--- src/rtl/mccu_fsm.sv ---
// Multicycle MIPS control unit: registered state, outputs decoded each cycle; CPI 2..5 with no wait states.
// Optional MCCU_MEM_WAIT_EN: IF/MEM stall on mem_ready with a WAIT_MAX timeout that raises mem_err.
module mccu_fsm #(
  parameter int WAIT_MAX = 15
) (
  input  logic       clk,
  input  logic       clrn,
  input  logic [5:0] op,
  input  logic [5:0] func,
  input  logic       z,
  input  logic       mem_ready,
  output logic       wpc,
  output logic       wir,
  output logic       wmem,
  output logic       wreg,
  output logic       iord,
  output logic       regrt,
  output logic       m2reg,
  output logic       jal,
  output logic       shift,
  output logic       sext,
  output logic       alusrca,
  output logic [1:0] alusrcb,
  output logic [3:0] aluc,
  output logic [1:0] pcsrc,
  output logic [2:0] state,
  output logic       mem_err
);

  localparam logic [2:0] S_IF  = 3'd0;
  localparam logic [2:0] S_ID  = 3'd1;
  localparam logic [2:0] S_EXE = 3'd2;
  localparam logic [2:0] S_MEM = 3'd3;
  localparam logic [2:0] S_WB  = 3'd4;

  logic r_type;
  logic i_add, i_sub, i_and, i_or, i_xor, i_sll, i_srl, i_sra, i_jr;
  logic i_addi, i_andi, i_ori, i_xori, i_lui, i_lw, i_sw, i_beq, i_bne, i_j, i_jal;
  logic i_shift, r_alu, i_imm, i_br, known;

  assign r_type = (op == 6'b000000);
  assign i_add  = r_type & (func == 6'b100000);
  assign i_sub  = r_type & (func == 6'b100010);
  assign i_and  = r_type & (func == 6'b100100);
  assign i_or   = r_type & (func == 6'b100101);
  assign i_xor  = r_type & (func == 6'b100110);
  assign i_sll  = r_type & (func == 6'b000000);
  assign i_srl  = r_type & (func == 6'b000010);
  assign i_sra  = r_type & (func == 6'b000011);
  assign i_jr   = r_type & (func == 6'b001000);
  assign i_addi = (op == 6'b001000);
  assign i_andi = (op == 6'b001100);
  assign i_ori  = (op == 6'b001101);
  assign i_xori = (op == 6'b001110);
  assign i_lui  = (op == 6'b001111);
  assign i_lw   = (op == 6'b100011);
  assign i_sw   = (op == 6'b101011);
  assign i_beq  = (op == 6'b000100);
  assign i_bne  = (op == 6'b000101);
  assign i_j    = (op == 6'b000010);
  assign i_jal  = (op == 6'b000011);

  assign i_shift = i_sll | i_srl | i_sra;
  assign r_alu   = i_add | i_sub | i_and | i_or | i_xor | i_shift;
  assign i_imm   = i_addi | i_andi | i_ori | i_xori | i_lui;
  assign i_br    = i_beq | i_bne;
  assign known   = r_alu | i_jr | i_imm | i_lw | i_sw | i_br | i_j | i_jal;

  // Sign extension is needed both for the branch target in ID and the immediate in EXE.
  assign sext = i_addi | i_lw | i_sw | i_beq | i_bne;

  logic [3:0] alu_code;
  always_comb begin
    alu_code = 4'b0000;
    if (i_sub)                          alu_code = 4'b0100;
    else if (i_and | i_andi)            alu_code = 4'b0001;
    else if (i_or | i_ori)              alu_code = 4'b0101;
    else if (i_xor | i_xori | i_br)     alu_code = 4'b0010;
    else if (i_lui)                     alu_code = 4'b0110;
    else if (i_sll)                     alu_code = 4'b0011;
    else if (i_srl)                     alu_code = 4'b0111;
    else if (i_sra)                     alu_code = 4'b1111;
  end

  logic mem_ok;
  logic timeout;

`ifdef MCCU_MEM_WAIT_EN
  localparam int CNT_W = $clog2(WAIT_MAX + 1);
  logic [CNT_W-1:0] wait_cnt;
  logic             mem_err_q;
  logic             mem_acc;
  logic [2:0]       state_nxt_w;

  assign mem_acc = (state == S_IF) | ((state == S_MEM) & (i_lw | i_sw));
  assign mem_ok  = mem_ready;
  assign timeout = mem_acc & ~mem_ready & (wait_cnt == CNT_W'(WAIT_MAX - 1));

  // Counter restarts whenever a state is (re)entered, including IF after a timeout.
  always_ff @(posedge clk or negedge clrn) begin
    if (!clrn) begin
      wait_cnt  <= '0;
      mem_err_q <= 1'b0;
    end else begin
      mem_err_q <= timeout;
      if ((state_nxt_w != state) || timeout)
        wait_cnt <= '0;
      else if (mem_acc & ~mem_ready)
        wait_cnt <= wait_cnt + CNT_W'(1);
    end
  end
  assign mem_err = mem_err_q;
`else
  logic unused_cfg;
  assign unused_cfg = mem_ready | (WAIT_MAX == 0);
  assign mem_ok  = 1'b1;
  assign timeout = 1'b0;
  assign mem_err = 1'b0;
`endif

  logic [2:0] state_nxt;
  logic       wpc_en, wir_en, wmem_en, wreg_en;

  always_comb begin
    state_nxt = state;
    wpc_en    = 1'b0;
    wir_en    = 1'b0;
    wmem_en   = 1'b0;
    wreg_en   = 1'b0;
    iord      = 1'b0;
    regrt     = 1'b0;
    m2reg     = 1'b0;
    jal       = 1'b0;
    shift     = 1'b0;
    alusrca   = 1'b0;
    alusrcb   = 2'b00;
    aluc      = 4'b0000;
    pcsrc     = 2'b00;
    case (state)
      S_IF: begin
        alusrcb = 2'b01;
        if (timeout) begin
          state_nxt = S_IF;
        end else if (mem_ok) begin
          wir_en    = 1'b1;
          wpc_en    = 1'b1;
          state_nxt = S_ID;
        end
      end
      S_ID: begin
        alusrcb = 2'b11;
        if (i_j | i_jal) begin
          wpc_en    = 1'b1;
          pcsrc     = 2'b11;
          wreg_en   = i_jal;
          jal       = i_jal;
          state_nxt = S_IF;
        end else if (i_jr) begin
          wpc_en    = 1'b1;
          pcsrc     = 2'b10;
          state_nxt = S_IF;
        end else if (known) begin
          state_nxt = S_EXE;
        end else begin
          state_nxt = S_IF;
        end
      end
      S_EXE: begin
        alusrca = 1'b1;
        alusrcb = (r_type | i_br) ? 2'b00 : 2'b10;
        aluc    = alu_code;
        shift   = i_shift;
        if (i_br) begin
          if ((i_beq & z) | (i_bne & ~z)) begin
            wpc_en = 1'b1;
            pcsrc  = 2'b01;
          end
          state_nxt = S_IF;
        end else if (i_lw | i_sw) begin
          state_nxt = S_MEM;
        end else begin
          state_nxt = S_WB;
        end
      end
      S_MEM: begin
        iord = 1'b1;
        if (timeout) begin
          state_nxt = S_IF;
        end else if (i_sw) begin
          // Write strobe stays up across a stall; the access ends when memory reports ready.
          wmem_en = 1'b1;
          if (mem_ok) state_nxt = S_IF;
        end else if (i_lw) begin
          if (mem_ok) state_nxt = S_WB;
        end else begin
          state_nxt = S_IF;
        end
      end
      S_WB: begin
        wreg_en   = 1'b1;
        regrt     = i_imm | i_lw;
        m2reg     = i_lw;
        state_nxt = S_IF;
      end
      default: state_nxt = S_IF;
    endcase
  end

`ifdef MCCU_MEM_WAIT_EN
  assign state_nxt_w = state_nxt;
`endif

  always_ff @(posedge clk or negedge clrn) begin
    if (!clrn) state <= S_IF;
    else       state <= state_nxt;
  end

  // Architectural writes are suppressed for as long as reset is held.
  assign wpc  = wpc_en  & clrn;
  assign wir  = wir_en  & clrn;
  assign wmem = wmem_en & clrn;
  assign wreg = wreg_en & clrn;

endmodule

--- config.mk ---
export PLATFORM = ihp-sg13g2
export DESIGN_NAME = mccu_fsm
export DESIGN_NICKNAME = d
export VERILOG_FILES = /design/src/rtl/mccu_fsm.sv
export SDC_FILE = /design/constraint.sdc
export NUM_CORES = 1
export LEC_CHECK = 0
export ABC_AREA = 1
export ABC_CLOCK_PERIOD_IN_PS = 800
export BUFFER_PORTS_ARGS = -buffer_cell sg13g2_buf_2
export CAP_MARGIN = 10
export CORE_AREA = 17 17 80 83
export DETAILED_ROUTE_END_ITERATION = 8
export DIE_AREA = 0 0 97 100
export PLACE_DENSITY = 0.64
export SLEW_MARGIN = 20
export SYNTH_ARGS = -nofsm -noshare
export SYNTH_HDL_FRONTEND = slang
export SYNTH_SLANG_ARGS = --single-unit
--- constraint.sdc ---
create_clock -name clk -period 0.8 [get_ports clk]
set_input_delay 0 -clock clk [delete_from_list [all_inputs] [get_ports clk]]
set_output_delay 0 -clock clk [all_outputs]
set_load 0.05 [all_outputs]
==> results of run 1 <==
-- worst paths after layout --
path | from | to | slack, ns | cells after the start
setup / recovery | state[1]$_DFF_PN0_ | wpc | -0.16 | 9
hold / removal | clrn | state[0]$_DFF_PN0_ | 0.07 | 1
setup reg to reg | state[2]$_DFF_PN0_ | state[2]$_DFF_PN0_ | -0.03 | 6
hold reg to reg | state[0]$_DFF_PN0_ | state[0]$_DFF_PN0_ | 0.49 | 4
max in group asynchronous | clrn | state[2]$_DFF_PN0_ | 0.71 | 1
min in group clk | func[1] | aluc[3] | 0.26 | 4
-- layer usage --
| metal | part of all wire, % | global-route usage (%) |
|---|---|---|
| Metal2 | 60 | 17.85 |
| Metal3 | 37 | 7.862 |
| Metal4 | 2.9 | 0 |
| Metal5 | 0 | 0 |
-- cells in the mapped netlist --
| library cell | count | area share (%) |
|---|---|---|
| inv_1 | 19 | 9.8 |
| nor2b_2 | 3 | 3.6 |
| nor3_2 | 1 | 1.5 |
| nor2_2 | 3 | 3.1 |
| nand2_1 | 20 | 14 |
| nand2_2 | 1 | 1.0 |
| dfrbpq_1 | 3 | 14 |
| nor3_1 | 7 | 6.0 |
| o21ai_1 | 3 | 2.6 |
| nor4_1 | 1 | 1.0 |
| nand2b_1 | 1 | 0.86 |
| tielo | 1 | 0.69 |
| nor2b_1 | 4 | 3.4 |
| inv_2 | 2 | 1.4 |
| and2_1 | 3 | 2.6 |
| nand3_1 | 13 | 11 |
| a22oi_1 | 1 | 1.0 |
| and3_1 | 1 | 1.2 |
| a21oi_1 | 4 | 3.4 |
| buf_1 | 1 | 0.69 |
| nor2_1 | 22 | 15 |
| a21o_1 | 1 | 1.2 |
| nand4_1 | 1 | 1.0 |
-- per-stage QoR --
stage / power [mW] / hold slack [ns] / setup TNS [ns] / utilization, % / worst slack (ns)
2_1_floorplan: 0.6817 / 0.09711 / -4.250 / - / -0.4203
5_1_grt: 1.381 / 0.07668 / -2.615 / 66.54 / -0.2441
4_1_cts: 1.203 / 0.07243 / -0.7701 / 59.57 / -0.1283
6_report: 1.306 / 0.07123 / -1.479 / 66.54 / -0.1625
3_5_place_dp: 0.8986 / 0.2093 / -0.4516 / 45.29 / -0.1024
3_3_place_gp: 0.8838 / 0.2087 / -0.2375 / 45.29 / -0.05166
-- kinds of logic (layout without fill, tap and decap cells) --
kind of cell           after synthesis  after routing  synth area share [%]
other                                1              1                0.6861
AO/OA/AOI/OAI                        9              9                 8.230
AND/OR/NAND/NOR                     81             81                 65.35
flip-flops                           3              3                 13.89
buffers and inverters               22            122                 11.84
-- power breakdown --
part           internal [mW]  total [mW]  switching (mW)
Combinational          0.394       0.890           0.496
Clock                 0.0766       0.120          0.0436
Sequential             0.259       0.295          0.0368
-- area by class of cell --
type	instances	area share [%]
Multi-Input combinational cell	90	36.85
Clock buffer	3	1.084
Timing Repair Buffer	97	50.00
Inverter	21	5.491
Clock inverter	1	0.2168
Sequential cell	3	6.069
Tie cell	1	0.2890
-- critical path, delay by kind of cell, from the launching register on --
family / cells / cell delay (ns)
compound gates: 2 / 0.13
simple gates: 4 / 0.30
flops: 1 / 0.20
buf+inv: 3 / 0.19
-- what timing repair did --
action | in CTS | in global routing
gates resized for setup | 55 | 35
setup buffers | 21 | 10
setup endpoints to repair | 16 | 21
pin swaps | 16 | 16
==> run_results.csv, run 1 <==
group,metric,value,unit
setup_path,crit_arrival,0.96,ns
sta,period_needed,0.9625,ns
setup_path,worst_setup_path_start_kind,"flip-flop",
clock_tree,clockRootBuffer,"buf_2",
global_routing,grt_antenna_before_repair,0,
place,dpl.hpwl,3063,um
layout,multi_input_area,925.3,um2
sta,report.final.slew_viol_count,0,
job,maxCapViolations,0,
sta,worst_pin_slew,0.1636,ns
layout,largest-register,"state",
synthesis,syn_area,1058,um2
clock_tree,ctsLongestPathBuffers,2,
setup_path,max_stage_delay,0.20,ns
clock_tree,h-tree-depth,1,
floorplanning,die_h,100,um
sta,setup_violations,21,
layout,final_common_cell,"buf_1",
clock_tree,cts_tree,"built",
detailed_routing,dr_wl_metal3,1558,um
detailed_routing,detail-route-antenna-nets,0,
floorplanning,rows,16,
global_routing,grt_max_degree,6,
synthesis,synthCells,116,
place,portBuffers,36,
sta,drv_fanout,0,
clock_tree,clkSlewWorstSetupHoldPaths,0.03,ns
pwr,p_per_area,520.0,nW/um2
layout,largestRegisters,"state: 3 flops",
clock_tree,insertion_delay,0.13,ns
global_routing,overflow,0,
pwr,p_leak,108.0,nW
layout,nNetsFinal,233,
detailed_routing,vias,1016,
floorplanning,core,3774,um2
sta,final.setup.worst_slack,-0.1625,ns
status,violations,"negative setup slack",
synthesis,synth_nets,132,
clock_tree,numCtsBuffers,3,
layout,layout-drive-gt1-share,51.39,%
layout,fin_cells,216,
global_routing,grt_pass1_wl,6436,um
synthesis,ys_warn_count,1,
layout,finalInstanceArea,2511,um2
synthesis,synth-seq-area-share,13.89,%
floorplanning,die_width,97,um
layout,seq_area,152.4,um2
floorplanning,initial_core_util,28.03,%
global_routing,grt_usage,6.040,%
min_path,min_path_type,"input pin to async pin",
sta,maxSlewHeadroom,93.48,%
layout,largest_reg_flops,3,
setup_path,critPathCaptureType,"output port",
sta,rsz0062_at_grt,"yes",
place,place_inst,186,
layout,mostFrequentLayoutCells,"44 x buf_1, 30 x buf_2, 21 x buf_8",
setup_path,path_class,"flip-flop to output port",
detailed_routing,drc,0,
place,placed_area,1709,um2
synthesis,synth_cell_type_count,23,
place,gp_congestion,0.4766,
floorplanning,ios,39,
detailed_routing,wl_metal2,2546,um
setup_path,worstPathMaxFanout,3,
detailed_routing,dr.pass1.iters,4,
sta,finClkSkew,0.0001000,ns
detailed_routing,drt-total-wl,4226,um
status,outcome,"complete, but fails checks",
detailed_routing,routedWlPerCell,19.56,um
synthesis,ys_ff_latch,3,
layout,fill_cells,200,
clock_tree,clock_sinks,3,
pwr,ir_drop,2936,uV
clock_tree,ctsHoldBuffers,0,
detailed_routing,wl_metal4,121,um
layout,antenna_cells,0,
sta,fmax,1039,MHz
layout,area_growth,137.4,%
detailed_routing,vias_per_cell,4.704,
synthesis,postSynthAreaPerCell,9.119,um2
detailed_routing,drt-initial-drc-count,40,
sta,hold_viol_final,0,
global_routing,grt_pass1_vias,1013,
setup_path,cp.required,0.80,ns
sta,fin_crit_sh,120.3,%
setup_path,crit_chain,"inv_2, nor3_2, inv_2, a21oi_2, o21ai_1, nand2_1, nor2_2, nor2_2, buf_8",
setup_path,critPathSlowestCell,"dfrbpq_2",
floorplanning,die_area,9700,um2
floorplanning,taps,0,
No activity file was read; power rests on OpenSTA's default activity.
==> inputs of run 2 (changes only) <==
--- a/config.mk
+++ b/config.mk
@@ -6,14 +6,16 @@
 export NUM_CORES = 1
 export LEC_CHECK = 0
 export ABC_AREA = 1
-export ABC_CLOCK_PERIOD_IN_PS = 800
+export ABC_CLOCK_PERIOD_IN_PS = 1200
 export BUFFER_PORTS_ARGS = -buffer_cell sg13g2_buf_2
 export CAP_MARGIN = 10
 export CORE_AREA = 17 17 80 83
 export DETAILED_ROUTE_END_ITERATION = 8
 export DIE_AREA = 0 0 97 100
-export PLACE_DENSITY = 0.64
+export GPL_ROUTABILITY_DRIVEN = 0
+export PLACE_DENSITY = 0.62
 export SLEW_MARGIN = 20
 export SYNTH_ARGS = -nofsm -noshare
 export SYNTH_HDL_FRONTEND = slang
 export SYNTH_SLANG_ARGS = --single-unit
+export TNS_END_PERCENT = 50
==> constraint.sdc (replaced) <==
create_clock -name clk -period 1.2 [get_ports clk]
set_input_delay 0 -clock clk [delete_from_list [all_inputs] [get_ports clk]]
set_output_delay 0 -clock clk [all_outputs]
set_load 0.05 [all_outputs]
==> run 2 against run 1 <==
The flow now finishes without violations. Via count shrank 20%. First-iteration DRC count grew 30%. Critical path depth is the same. Highest routed layer unchanged.
==> run_results.csv, run 2 (same netlist as run 1, synthesis figures left out) <==
group,metric,value,unit
status,outcome,"finished clean",
sta,maxSlewHeadroom,94.00,%
floorplanning,core,3774,um2
global_routing,overflow,0,
setup_path,crit_chain,"inv_2, nor3_2, inv_2, a21oi_2, o21ai_1, nand2_1, nor2_1, nor2_2, buf_2",
min_path,min_path_type,"input pin to async pin",
detailed_routing,vias_per_cell,5.237,
floorplanning,die_width,97,um
place,portBuffers,36,
setup_path,worst_setup_path_start_kind,"flip-flop",
layout,fin_cells,156,
place,dp_slack,0.2782,ns
floorplanning,ios,39,
detailed_routing,vias,817,
layout,nNetsFinal,173,
place,place_inst,152,
clock_tree,ctsLongestPathBuffers,2,
setup_path,path_class,"flip-flop to output port",
setup_path,critPathCaptureType,"output port",
layout,largest-register,"state",
sta,fmax,955.5,MHz
job,maxCapViolations,0,
detailed_routing,drt-initial-drc-count,52,
setup_path,cp.required,1.20,ns
global_routing,grt_pass1_wl,5263,um
pwr,ir_drop,406.0,uV
floorplanning,initial_core_util,28.03,%
setup_path,worstPathMaxFanout,6,
global_routing,grt_max_degree,7,
sta,setup_violations,0,
layout,area_growth,38.25,%
detailed_routing,dr.pass1.iters,4,
setup_path,crit_family,"buffers and inverters",
clock_tree,postCtsResizedCells,0,
sta,rsz0062_at_grt,"no",
global_routing,grt_usage,4.959,%
layout,seq_area,152.4,um2
floorplanning,rows,16,
layout,largestRegisters,"state: 3 flops",
layout,antenna_cells,0,
clock_tree,cts_tree,"built",
sta,worst_pin_slew,0.1504,ns
clock_tree,h-tree-depth,1,
sta,hold_viol_final,0,
sta,drv_fanout,0,
clock_tree,ctsHoldBuffers,0,
detailed_routing,drt-total-wl,3176,um
layout,multi_input_area,814.7,um2
pwr,p_per_area,434.4,nW/um2
clock_tree,clkSlewWorstSetupHoldPaths,0.03,ns
clock_tree,numCtsBuffers,3,
sta,fin_crit_sh,87.22,%
detailed_routing,drc,0,
clock_tree,clockRootBuffer,"buf_2",
clock_tree,insertion_delay,0.14,ns
detailed_routing,detail-route-antenna-nets,0,
global_routing,grt_antenna_before_repair,0,
setup_path,cpMostUsedCell,"inv_2",
layout,layout-drive-gt1-share,39.10,%
floorplanning,die_area,9700,um2
sta,finClkSkew,0.001263,ns
pwr,p_leak,148.2,nW
floorplanning,die_h,100,um
setup_path,crit_arrival,1.05,ns
sta,setup_tns,0,ns
sta,final.setup.worst_slack,0.1534,ns
sta,period_needed,1.047,ns
sta,report.final.slew_viol_count,0,
setup_path,critPathSlowestCell,"dfrbpq_2",
clock_tree,clock_sinks,3,
detailed_routing,routedWlPerCell,20.36,um
place,dpl.hpwl,2806,um
floorplanning,taps,0,
setup_path,crit_buf_inv,3,
setup_path,max_stage_delay,0.21,ns
layout,largest_reg_flops,3,
clock_tree,postCtsSetupBuffers,0,
layout,mostFrequentLayoutCells,"39 x buf_2, 20 x nor2_1, 19 x nand2_1",
global_routing,grt_pass1_vias,853,
layout,final_common_cell,"buf_2",
layout,fill_cells,270,
-- run 2: cell count changes in the layout (fill, tap and decap cells not counted), moves of 4 or more --
| cell | before | now |
|---|---|---|
| inv_1 | 11 | 18 |
| buf_8 | 21 | 0 |
| nand2_2 | 9 | 2 |
| inv_2 | 10 | 4 |
| buf_1 | 44 | 1 |
| buf_2 | 30 | 39 |
| buf_16 | 4 | 0 |
| nand2_1 | 12 | 19 |
| nor2_1 | 9 | 20 |
| nor2_2 | 16 | 5 |
-- run 2: power breakdown --
| part | switching (mW) | internal [mW] |
|---|---|---|
| logic | 0.255 | 0.101 |
| clock network | 0.0341 | 0.0512 |
| registers | 0.0215 | 0.172 |
| total | 0.311 | 0.324 |
-- run 2: final cells by class --
class,instances,area share [%]
multi-input combinational,90,55.71
timing repair buffer,37,22.83
sequential,3,10.42
inverter,21,8.313
clock buffer,3,1.861
tie,1,0.4963
clock inverter,1,0.3722
-- run 2: per-layer routing --
metal | part of all wire, % | vias up | global-route usage [%] | wire (um)
Metal2 | 55 | 365 | 13.59 | 1755
Metal1 | - | 446 | - | -
Metal3 | 44 | 6 | 7.216 | 1413
Metal4 | 0.25 | 0 | 0 | 8
Metal5 | 0 | - | 0 | 0
-- run 2: final timing paths --
check | end | startpoint | depth (start not counted) | slack (ns)
setup / recovery | wpc | state[1]$_DFF_PN0_ | 9 | 0.15
hold / removal | state[1]$_DFF_PN0_ | clrn | 1 | 0.07
setup reg to reg | state[1]$_DFF_PN0_ | state[1]$_DFF_PN0_ | 5 | 0.44
hold reg to reg | state[2]$_DFF_PN0_ | state[2]$_DFF_PN0_ | 3 | 0.41
max in group asynchronous | state[2]$_DFF_PN0_ | clrn | 1 | 1.11
min in group clk | state[2]$_DFF_PN0_ | op[3] | 4 | 0.14
-- run 2: metrics by stage --
step / hold WS (ns) / cell area, um2 / power (mW) / util, %
after floorplan: 0.09711 / 1103 / 0.4396 / -
after global placement: 0.2082 / 1430 / 0.5487 / 37.88
after detailed placement: 0.2104 / 1430 / 0.5538 / 37.88
after CTS: 0.06889 / 1462 / 0.6395 / 38.75
after global routing: 0.06390 / 1462 / 0.6818 / 38.75
final: 0.06834 / 1462 / 0.6352 / 38.75
==> inputs of run 3 (changes only) <==
--- a/config.mk
+++ b/config.mk
@@ -5,7 +5,6 @@
 export SDC_FILE = /design/constraint.sdc
 export NUM_CORES = 1
 export LEC_CHECK = 0
-export ABC_AREA = 1
 export ABC_CLOCK_PERIOD_IN_PS = 1200
 export BUFFER_PORTS_ARGS = -buffer_cell sg13g2_buf_2
 export CAP_MARGIN = 10
@@ -13,6 +12,7 @@
 export DETAILED_ROUTE_END_ITERATION = 8
 export DIE_AREA = 0 0 97 100
 export GPL_ROUTABILITY_DRIVEN = 0
+export GPL_TIMING_DRIVEN = 0
 export PLACE_DENSITY = 0.62
 export SLEW_MARGIN = 20
 export SYNTH_ARGS = -nofsm -noshare
==> run 3 against run 2 <==
Worst setup slack worse by 0.066 ns. Cell area up 0.25%. Routed wire length up 1.2%. Combinational power rose by 2%. Largest power group unchanged. Non-clock buffer count rose by 8. Fmax down 5.9%. Sequential share of layout area decreased by 0.40 points. Clock skew is essentially flat. Via count is 0.73% higher.
==> run_results.csv, run 3 <==
group,metric,value,unit
layout,largest_reg_flops,3,
synthesis,syn_area,1031,um2
layout,layout-drive-gt1-share,33.33,%
synthesis,synth-seq-area-share,14.26,%
setup_path,worst_setup_path_start_kind,"input pin",
floorplanning,rows,16,
clock_tree,ctsHoldBuffers,0,
place,dpl.hpwl,2659,um
pwr,seq_power_share,30.2,%
floorplanning,die_width,97,um
detailed_routing,drt-initial-drc-count,48,
global_routing,grt_pass1_wl,4953,um
synthesis,synthCells,98,
synthesis,synth_cell_type_count,26,
layout,area_growth,42.25,%
clock_tree,clock_sinks,3,
layout,nNetsFinal,161,
sta,setup_violations,0,
place,placed_area,1384,um2
clock_tree,clkSlewWorstSetupHoldPaths,0.03,ns
clock_tree,h-tree-depth,1,
synthesis,synth_nets,114,
layout,largestRegisters,"state: 3 flops",
pwr,p_leak,145.3,nW
sta,fmax,898.8,MHz
synthesis,synthFlopType,"dfrbpq_1",
synthesis,ys_warn_count,1,
synthesis,ys_top_cells_by_area,"dfrbpq_1 14%, o21ai_1 9.7%, a21oi_1 8.8%, nand2_1 7.7%, nor2_1 7.7%",
detailed_routing,detail-route-antenna-nets,0,
clock_tree,numCtsBuffers,3,
setup_path,r2r-start,"state[0]$_DFF_PN0_",
layout,largest-register,"state",
setup_path,crit_arrival,1.11,ns
layout,multi_input_area,816.5,um2
detailed_routing,dr.pass1.iters,4,
sta,drv_fanout,0,
setup_path,worstPathMaxFanout,6,
global_routing,grt_usage,4.658,%
setup_path,rr_worst_depth,6,
setup_path,r2r_end,"state[2]$_DFF_PN0_",
detailed_routing,routedWlPerCell,22.31,um
layout,final_common_cell,"buf_2",
sta,rsz0062_at_grt,"yes",
clock_tree,insertion_delay,0.13,ns
setup_path,critPathCaptureType,"output port",
synthesis,yosysTopAreaCell,"dfrbpq_1",
layout,finalInstanceArea,1466,um2
sta,holdWs,0.08475,ns
global_routing,grt_max_degree,9,
detailed_routing,drt-total-wl,3213,um
sta,hold_viol_final,0,
sta,period_needed,1.113,ns
pwr,p_sw,303.1,uW
floorplanning,die_h,100,um
pwr,netSwitchingFraction,47.57,%
layout,final_util,38.85,%
floorplanning,taps,0,
synthesis,ys_ff_latch,3,
pwr,p_int,334.0,uW
setup_path,cp.required,1.20,ns
sta,fin_crit_sh,92.72,%
synthesis,synth_common_cells,"11 x nand2_1, 11 x nor2_1, 11 x o21ai_1, 10 x a21oi_1, 8 x inv_1",
layout,fill_cells,278,
layout,antenna_cells,0,
sta,maxSlewHeadroom,88.60,%
synthesis,synth_top_area_share,14.26,%
setup_path,ff2ff_setup_slack,0.31,ns
global_routing,grt_pass1_vias,800,
global_routing,grt_antenna_before_repair,0,
setup_path,path_class,"input pin to output port",
pwr,pwr-share-clk,13.0,%
layout,mostFrequentLayoutCells,"37 x buf_2, 11 x o21ai_1, 10 x nand2_1, 10 x a21oi_1",
pwr,power_frac_comb,56.8,%
detailed_routing,drc,0,
place,portBuffers,35,
clock_tree,cts_tree,"built",
global_routing,overflow,0,
min_path,min_path_type,"input pin to async pin",
pwr,finalPower,637.3,uW
sta,worst_pin_slew,0.2858,ns
pwr,ir_drop,1048,uV
detailed_routing,vias_per_cell,5.715,
sta,finClkSkew,0.001561,ns
floorplanning,die_area,9700,um2
place,place_inst,136,
clock_tree,clockRootBuffer,"buf_2",
job,maxCapViolations,0,
layout,fin_cells,144,
floorplanning,initial_core_util,27.31,%
floorplanning,ios,39,
sta,report.final.slew_viol_count,0,
layout,seq_area,147.0,um2
floorplanning,core,3774,um2
detailed_routing,vias,823,
synthesis,postSynthAreaPerCell,10.52,um2
status,outcome,"finished clean",
clock_tree,ctsLongestPathBuffers,2,
pwr,p_per_area,434.7,nW/um2
## run 3: cell types whose count changed after synthesis, sizes merged, moves of 5 or more
cell / delta
a21oi: +6
nor2: -14
nor3: -5
nor4: +7
nand3: -11
nor2b: -5
o21ai: +8
inv: -12
nand2: -9
## run 3: critical path, stage by stage
cell and delay [ns]:
buf_2 0.08, nor4_2 0.25, nand2_2 0.18, nor4_2 0.21
nand4_1 0.15, a21oi_1 0.11, buf_4 0.14
## run 3: area by class of cell
cell class	count	share of cell area, %
clock buffers	3	1.856
flip-flops and latches	3	10.02
inverters	9	3.465
multi-input cells	82	55.69
clock inverters	1	0.3713
tie cells	1	0.4950
plain buffers	3	2.599
repair buffers	42	25.49
## run 3: power by group through the flow
stage | Clock (mW) | Combinational [mW] | Sequential (mW)
after CTS | 0.0841 | 0.357 | 0.192
after detailed placement | 0 | 0.354 | 0.193
final | 0.0828 | 0.362 | 0.192
after global placement | 0 | 0.345 | 0.196
after floorplan | 0 | 0.206 | 0.225
after global routing | 0.0895 | 0.388 | 0.197
## run 3: timing repair
item	4_1_cts	5_1_grt
setup buffers	0	4
pin swaps	0	5
gates resized for setup	1	3
endpoints found under the hold margin	0	0
endpoints found under the setup margin	1	5
## run 3: how the worst max path moves through the flow
| stage | from | to | slack [ns] | cells after the start |
|---|---|---|---|---|
| CTS | state[0]$_DFF_PN0_ | wpc | 0.04 | 6 |
| floorplan | state[1]$_DFF_PN0_ | wpc | -0.03 | 4 |
| global route | op[0] | m2reg | -0.01 | 7 |
| global placement | op[4] | aluc[1] | 0.04 | 7 |
| finish | op[5] | aluc[1] | 0.09 | 7 |
| detailed placement | op[4] | aluc[1] | 0.04 | 7 |
## run 3: logic make-up after synthesis
| family | count (synthesis) | share of synthesized area, % |
|---|---|---|
| AOI/OAI and AO/OA | 23 | 21.13 |
| DFF | 3 | 14.26 |
| and+or+nand+nor | 58 | 53.87 |
| other | 1 | 0.7042 |
| xor gates and xnor gates | 1 | 1.408 |
| buffers and inverters | 12 | 8.627 |
## run 3: per-layer routing
layer / share of wire (%) / GRT usage, % / wire length, um
Metal2: 54 / 12.47 / 1728
Metal3: 44 / 6.988 / 1424
Metal4: 1.9 / 0 / 61
Metal5: 0 / 0 / 0
## run 3: through the flow
step	setup slack [ns]	setup TNS (ns)
2_1_floorplan	-0.02750	-0.02750
3_3_place_gp	0.04091	0
3_5_place_dp	0.04020	0
4_1_cts	0.04231	0
5_1_grt	-0.01388	-0.02435
6_report	0.08737	0
